===== src/rtl/fifo_uart_tx.sv =====
// UART 8N1 transmitter draining a registered-read FIFO; tx falls 2 cycles after the read strobe.
// Backpressure: reads only from IDLE when enabled and non-empty, one frame in flight, 10*CLKS_PER_BIT+2 cycle period.
module fifo_uart_tx #(
   parameter int CLKS_PER_BIT = 16,
   parameter int WIDTH        = 8
) (
   input  logic             clk,
   input  logic             rst,
   input  logic             enable,
   input  logic             fifo_empty,
   input  logic [WIDTH-1:0] fifo_rd_data,
   output logic             fifo_rd_en,
   output logic             tx,
   output logic             busy,
   output logic             frame_done
);
   localparam int CW = $clog2(CLKS_PER_BIT);
   localparam int IW = (WIDTH > 1) ? $clog2(WIDTH) : 1;

   typedef enum logic [2:0] {
      IDLE  = 3'd0,
      LOAD  = 3'd1,
      START = 3'd2,
      DATA  = 3'd3,
      STOP  = 3'd4
   } state_t;

   state_t           state, state_nxt;
   logic [CW-1:0]    bit_cnt;
   logic [IW-1:0]    bit_idx;
   logic [WIDTH-1:0] shreg;
   logic             bit_last;
   logic             idx_last;
   logic             rd_go;

   assign bit_last = (bit_cnt == CW'(CLKS_PER_BIT - 1));
   assign idx_last = (bit_idx == IW'(WIDTH - 1));
   // reset gates the strobe so the FIFO never loses a byte while we are held
   assign rd_go    = (state == IDLE) && enable && !fifo_empty && !rst;
   assign busy     = (state != IDLE);

   always_ff @(posedge clk) begin
      if (rst) begin
         state   <= IDLE;
         bit_cnt <= '0;
         bit_idx <= '0;
         shreg   <= '0;
      end else begin
         state <= state_nxt;
         case (state)
            LOAD: begin
               shreg   <= fifo_rd_data;
               bit_cnt <= '0;
               bit_idx <= '0;
            end
            START: begin
               bit_cnt <= bit_last ? '0 : bit_cnt + 1'b1;
               if (bit_last) bit_idx <= '0;
            end
            DATA: begin
               bit_cnt <= bit_last ? '0 : bit_cnt + 1'b1;
               if (bit_last) begin
                  shreg   <= shreg >> 1;
                  bit_idx <= bit_idx + 1'b1;
               end
            end
            STOP: begin
               bit_cnt <= bit_last ? '0 : bit_cnt + 1'b1;
            end
            default: ;
         endcase
      end
   end

   always_comb begin
      state_nxt  = state;
      tx         = 1'b1;
      fifo_rd_en = 1'b0;
      frame_done = 1'b0;
      case (state)
         IDLE: begin
            fifo_rd_en = rd_go;
            if (rd_go) state_nxt = LOAD;
         end
         LOAD: begin
            state_nxt = START;
         end
         START: begin
            tx = 1'b0;
            if (bit_last) state_nxt = DATA;
         end
         DATA: begin
            tx = shreg[0];
            if (bit_last && idx_last) state_nxt = STOP;
         end
         STOP: begin
            frame_done = bit_last;
            if (bit_last) state_nxt = IDLE;
         end
         default: state_nxt = IDLE;
      endcase
   end
endmodule


===== config.mk =====
export PLATFORM = asap7
export DESIGN_NAME = fifo_uart_tx
export DESIGN_NICKNAME = d
export VERILOG_FILES = /design/src/rtl/fifo_uart_tx.sv
export SDC_FILE = /design/constraint.sdc
export NUM_CORES = 1
export LEC_CHECK = 0
export ABC_AREA = 0
export BUFFER_PORTS_ARGS = -buffer_cell BUFx2_ASAP7_75t_R
export CAP_MARGIN = 5
export CORE_ASPECT_RATIO = 0.7
export CORE_MARGIN = 0.75
export CORE_UTILIZATION = 35
export CORNER = BC
export CTS_CLUSTER_DIAMETER = 5
export CTS_CLUSTER_SIZE = 14
export DETAILED_ROUTE_END_ITERATION = 6
export GPL_TIMING_DRIVEN = 0
export REMOVE_ABC_BUFFERS = 1
export SYNTH_ARGS = -nofsm -noshare
export SYNTH_HDL_FRONTEND = slang
export SYNTH_SLANG_ARGS = --single-unit

===== constraint.sdc =====
# times in ps, capacitances in fF
create_clock -name clk -period 360 [get_ports clk]
set_input_delay 18 -clock clk [delete_from_list [all_inputs] [get_ports clk]]
set_output_delay 18 -clock clk [all_outputs]
set_load 2 [all_outputs]

==> flow_summary.ini <==
[cells_and_area]
fill_cells = 238
area_delta_synth_final_pct = 8.885
layout-drive-gt1-share_pct = 32.88
n_antenna_cell = 0
seq_area_um2 = 5.249
final_nets = 159
multiInputGateArea_um2 = 10.24

[worst_setup_path]
end_kind = primary output
crit_fanout = 14
r2r_start = state[2]
r2r_setup_slack_ps = 121
crit_arrival_ps = 231
crit_path_start_kind = register
worst-r2r-cell-count = 4
r2r_end = state[2]
worstSetupStartpoint = state[0]
crit_end = frame_done
required_ps = 342
worstSetupPathType = reg2out

[synthesis]
synth_comb_area_leader = simple AND/OR/NAND/NOR gates
synth_xor_area_share_pct = 1.844
synthArstFlopShare_pct = 0
synth_top_area_share_pct = 30.18
synth_cell_types = 32
yosys.area_share.adder_pct = 0
ys_seq_area_share_pct = 30.18
synth_warnings = 1
yosys.area.top_type = DFFHQNx1
synth_compound_area_share_pct = 27.33
syn_inst = 139
syn_area_per_cell_um2 = 0.1251
syn_area_um2 = 17.39
synth_seq_cells = 18
synth.area.top_cells = DFFHQNx1 30%, OA211x2 8.7%, AND4x1 7.6%
synthFlopType = DFFHQNx1
synth-simple-area-share_pct = 29.67

[sta]
tns_ps = 0
fmax_mhz = 4022
post-route-min-period_ps = 248.6
drv_slew = 0
whs_ps = 3.607
worst_pin_slew_ps = 180.0
min_period_over_period_pct = 69.06
rsz0062_at_grt = false
setup_viol = 0
finalHoldViolations = 0
clock_skew_ps = 2.069
max_slew_margin_pct = 43.76

[route]
wl_m3_um = 146
finalWirelength_um = 317
vias = 1315
drc_errors = 0
ant_nets = 0
wl_m4_um = 25
drt-initial-drc-count = 19
drt-vias-per-instance = 6.995
m2_length_um = 135
firstDrtPassIters = 2
routedWlPerCell_um = 1.686

[clock_network]
cts_resized = 0
clock-sinks = 18
clk_pin_slew_ps = 24
root_buffer = BUFx2
cts_setup_buffers = 0
clock_latency_ps = 34
cts_tree = built
htreeDepth = 1
cts_hold_buf = 1
clk_path_buf_depth = 2
cts_buffers = 3

[power_and_ir_drop]
powerDensity_nw_per_um2 = 13710
peakVddDrop_mv = 2.962
p_leak_nw = 10.91

[run]
maxCapViolations = 0

[global_routing]
grt_max_degree = 29
grt_first_pass_wirelength_um = 504
grt-ovfl-total = 0
first_global_vias = 1171
grt_usage_pct = 5.412

[floorplan]
die_w_um = 9.925
die-area_um2 = 73.43
start_util_pct = 36.65
die_h_um = 7.398
rows = 21
core_um2 = 47.46
ios = 16

[worst_hold_path]
hp-class = in2reg

[run_status]
outcome = completed

[placement]
place_congestion = 0.5258
dp_hpwl_um = 212.6
io_buffers = 15
## kinds of logic after synthesis
| kind of cell | count (synthesis) |
|---|---|
| AND/OR/NAND/NOR | 51 |
| AO/OA/AOI/OAI | 40 |
| buffers and inverters | 28 |
| flip-flops | 18 |
| XOR/XNOR | 2 |
## placed cells by master (no fill, tap or decap), drive strengths merged, types with 3 or more instances in the layout
| master | instances |
|---|---|
| OAI21 | 7 |
| OA211 | 13 |
| NAND2 | 12 |
| AND2 | 3 |
| DFFHQN | 18 |
| AO21 | 10 |
| BUF | 20 |
| OR4 | 3 |
| OR3 | 6 |
| AND4 | 13 |
| INV | 15 |
| OA21 | 3 |
| NAND3 | 3 |
## through the flow
step           setup slack [ps]  std cells   power, W  util [%]  area, um2
2_1_floorplan             140.5        126  0.0002020         -      16.21
4_1_cts                   112.5        188  0.0002605     39.91      18.94
6_report                  111.4        188  0.0002596     39.91      18.94
3_5_place_dp              121.0        183  0.0002189     39.05      18.53
5_1_grt                   102.1        188  0.0002691     39.91      18.94
3_3_place_gp              121.0        183  0.0002182     39.05      18.53
## cells in the mapped netlist (3+ instances only)
cell type	number
DFFHQNx1	18
AND4x1	13
INVx1	13
OA211x2	13
NAND2x1	12
AO21x1	10
BUFx2	9
OAI21x1	7
OR3x1	6
BUFx6f	3
NAND3x1	3
OA21x2	3
OR4x1	3
## critical path, cell delays in order, from the launching register on
cell	delay [ps]
DFFHQNx1	76
INVx1	57
OR4x1	38
INVx1	7
BUFx2	15
## final cells by class
cell class                      instances  share of cell area, %
Timing Repair Buffer                   16                  6.159
Inverter                               15                  3.849
Clock buffer                            4                  1.771
Tap cell                               42                  6.467
Multi-Input combinational cell         93                  54.04
Sequential cell                        18                  27.71
## sequential cells by signal (all words and copies together) (netlist names)
| register | cells |
|---|---|
| bit_idx | 3 |
| shreg | 8 |
| bit_cnt | 4 |
| state | 3 |
## routing by layer
layer | part of all wire [%] | vias to the layer above | global-route usage (%)
M3 | 46 | 80 | 10.53
M1 | - | 517 | -
M4 | 7.9 | 18 | 2.104
M5 | 2.8 | 0 | 1.192
M7 | 0 | - | 0
M6 | 0 | 0 | 0
M2 | 43 | 700 | 12.46
## power breakdown
group | internal [W] | switching [W] | leakage (nW) | total (W)
registers | 0.0000974 | 0.0000187 | 2.95 | 0.000116
clock network | 0.0000180 | 0.0000253 | 0.217 | 0.0000433
logic | 0.0000488 | 0.0000513 | 7.74 | 0.000100
## worst min-delay path by stage
| stage | from | end | slack (ps) | cells after the start |
|---|---|---|---|---|
| after floorplan | rst | state[2] | 13 | 1 |
| after global placement | rst | state[2] | 32 | 2 |
| after detailed placement | rst | state[2] | 31 | 2 |
| after CTS | rst | state[2] | 3 | 3 |
| after global routing | rst | state[2] | 3 | 3 |
| final | rst | state[2] | 4 | 3 |
Power figures use the tool's default switching activity.
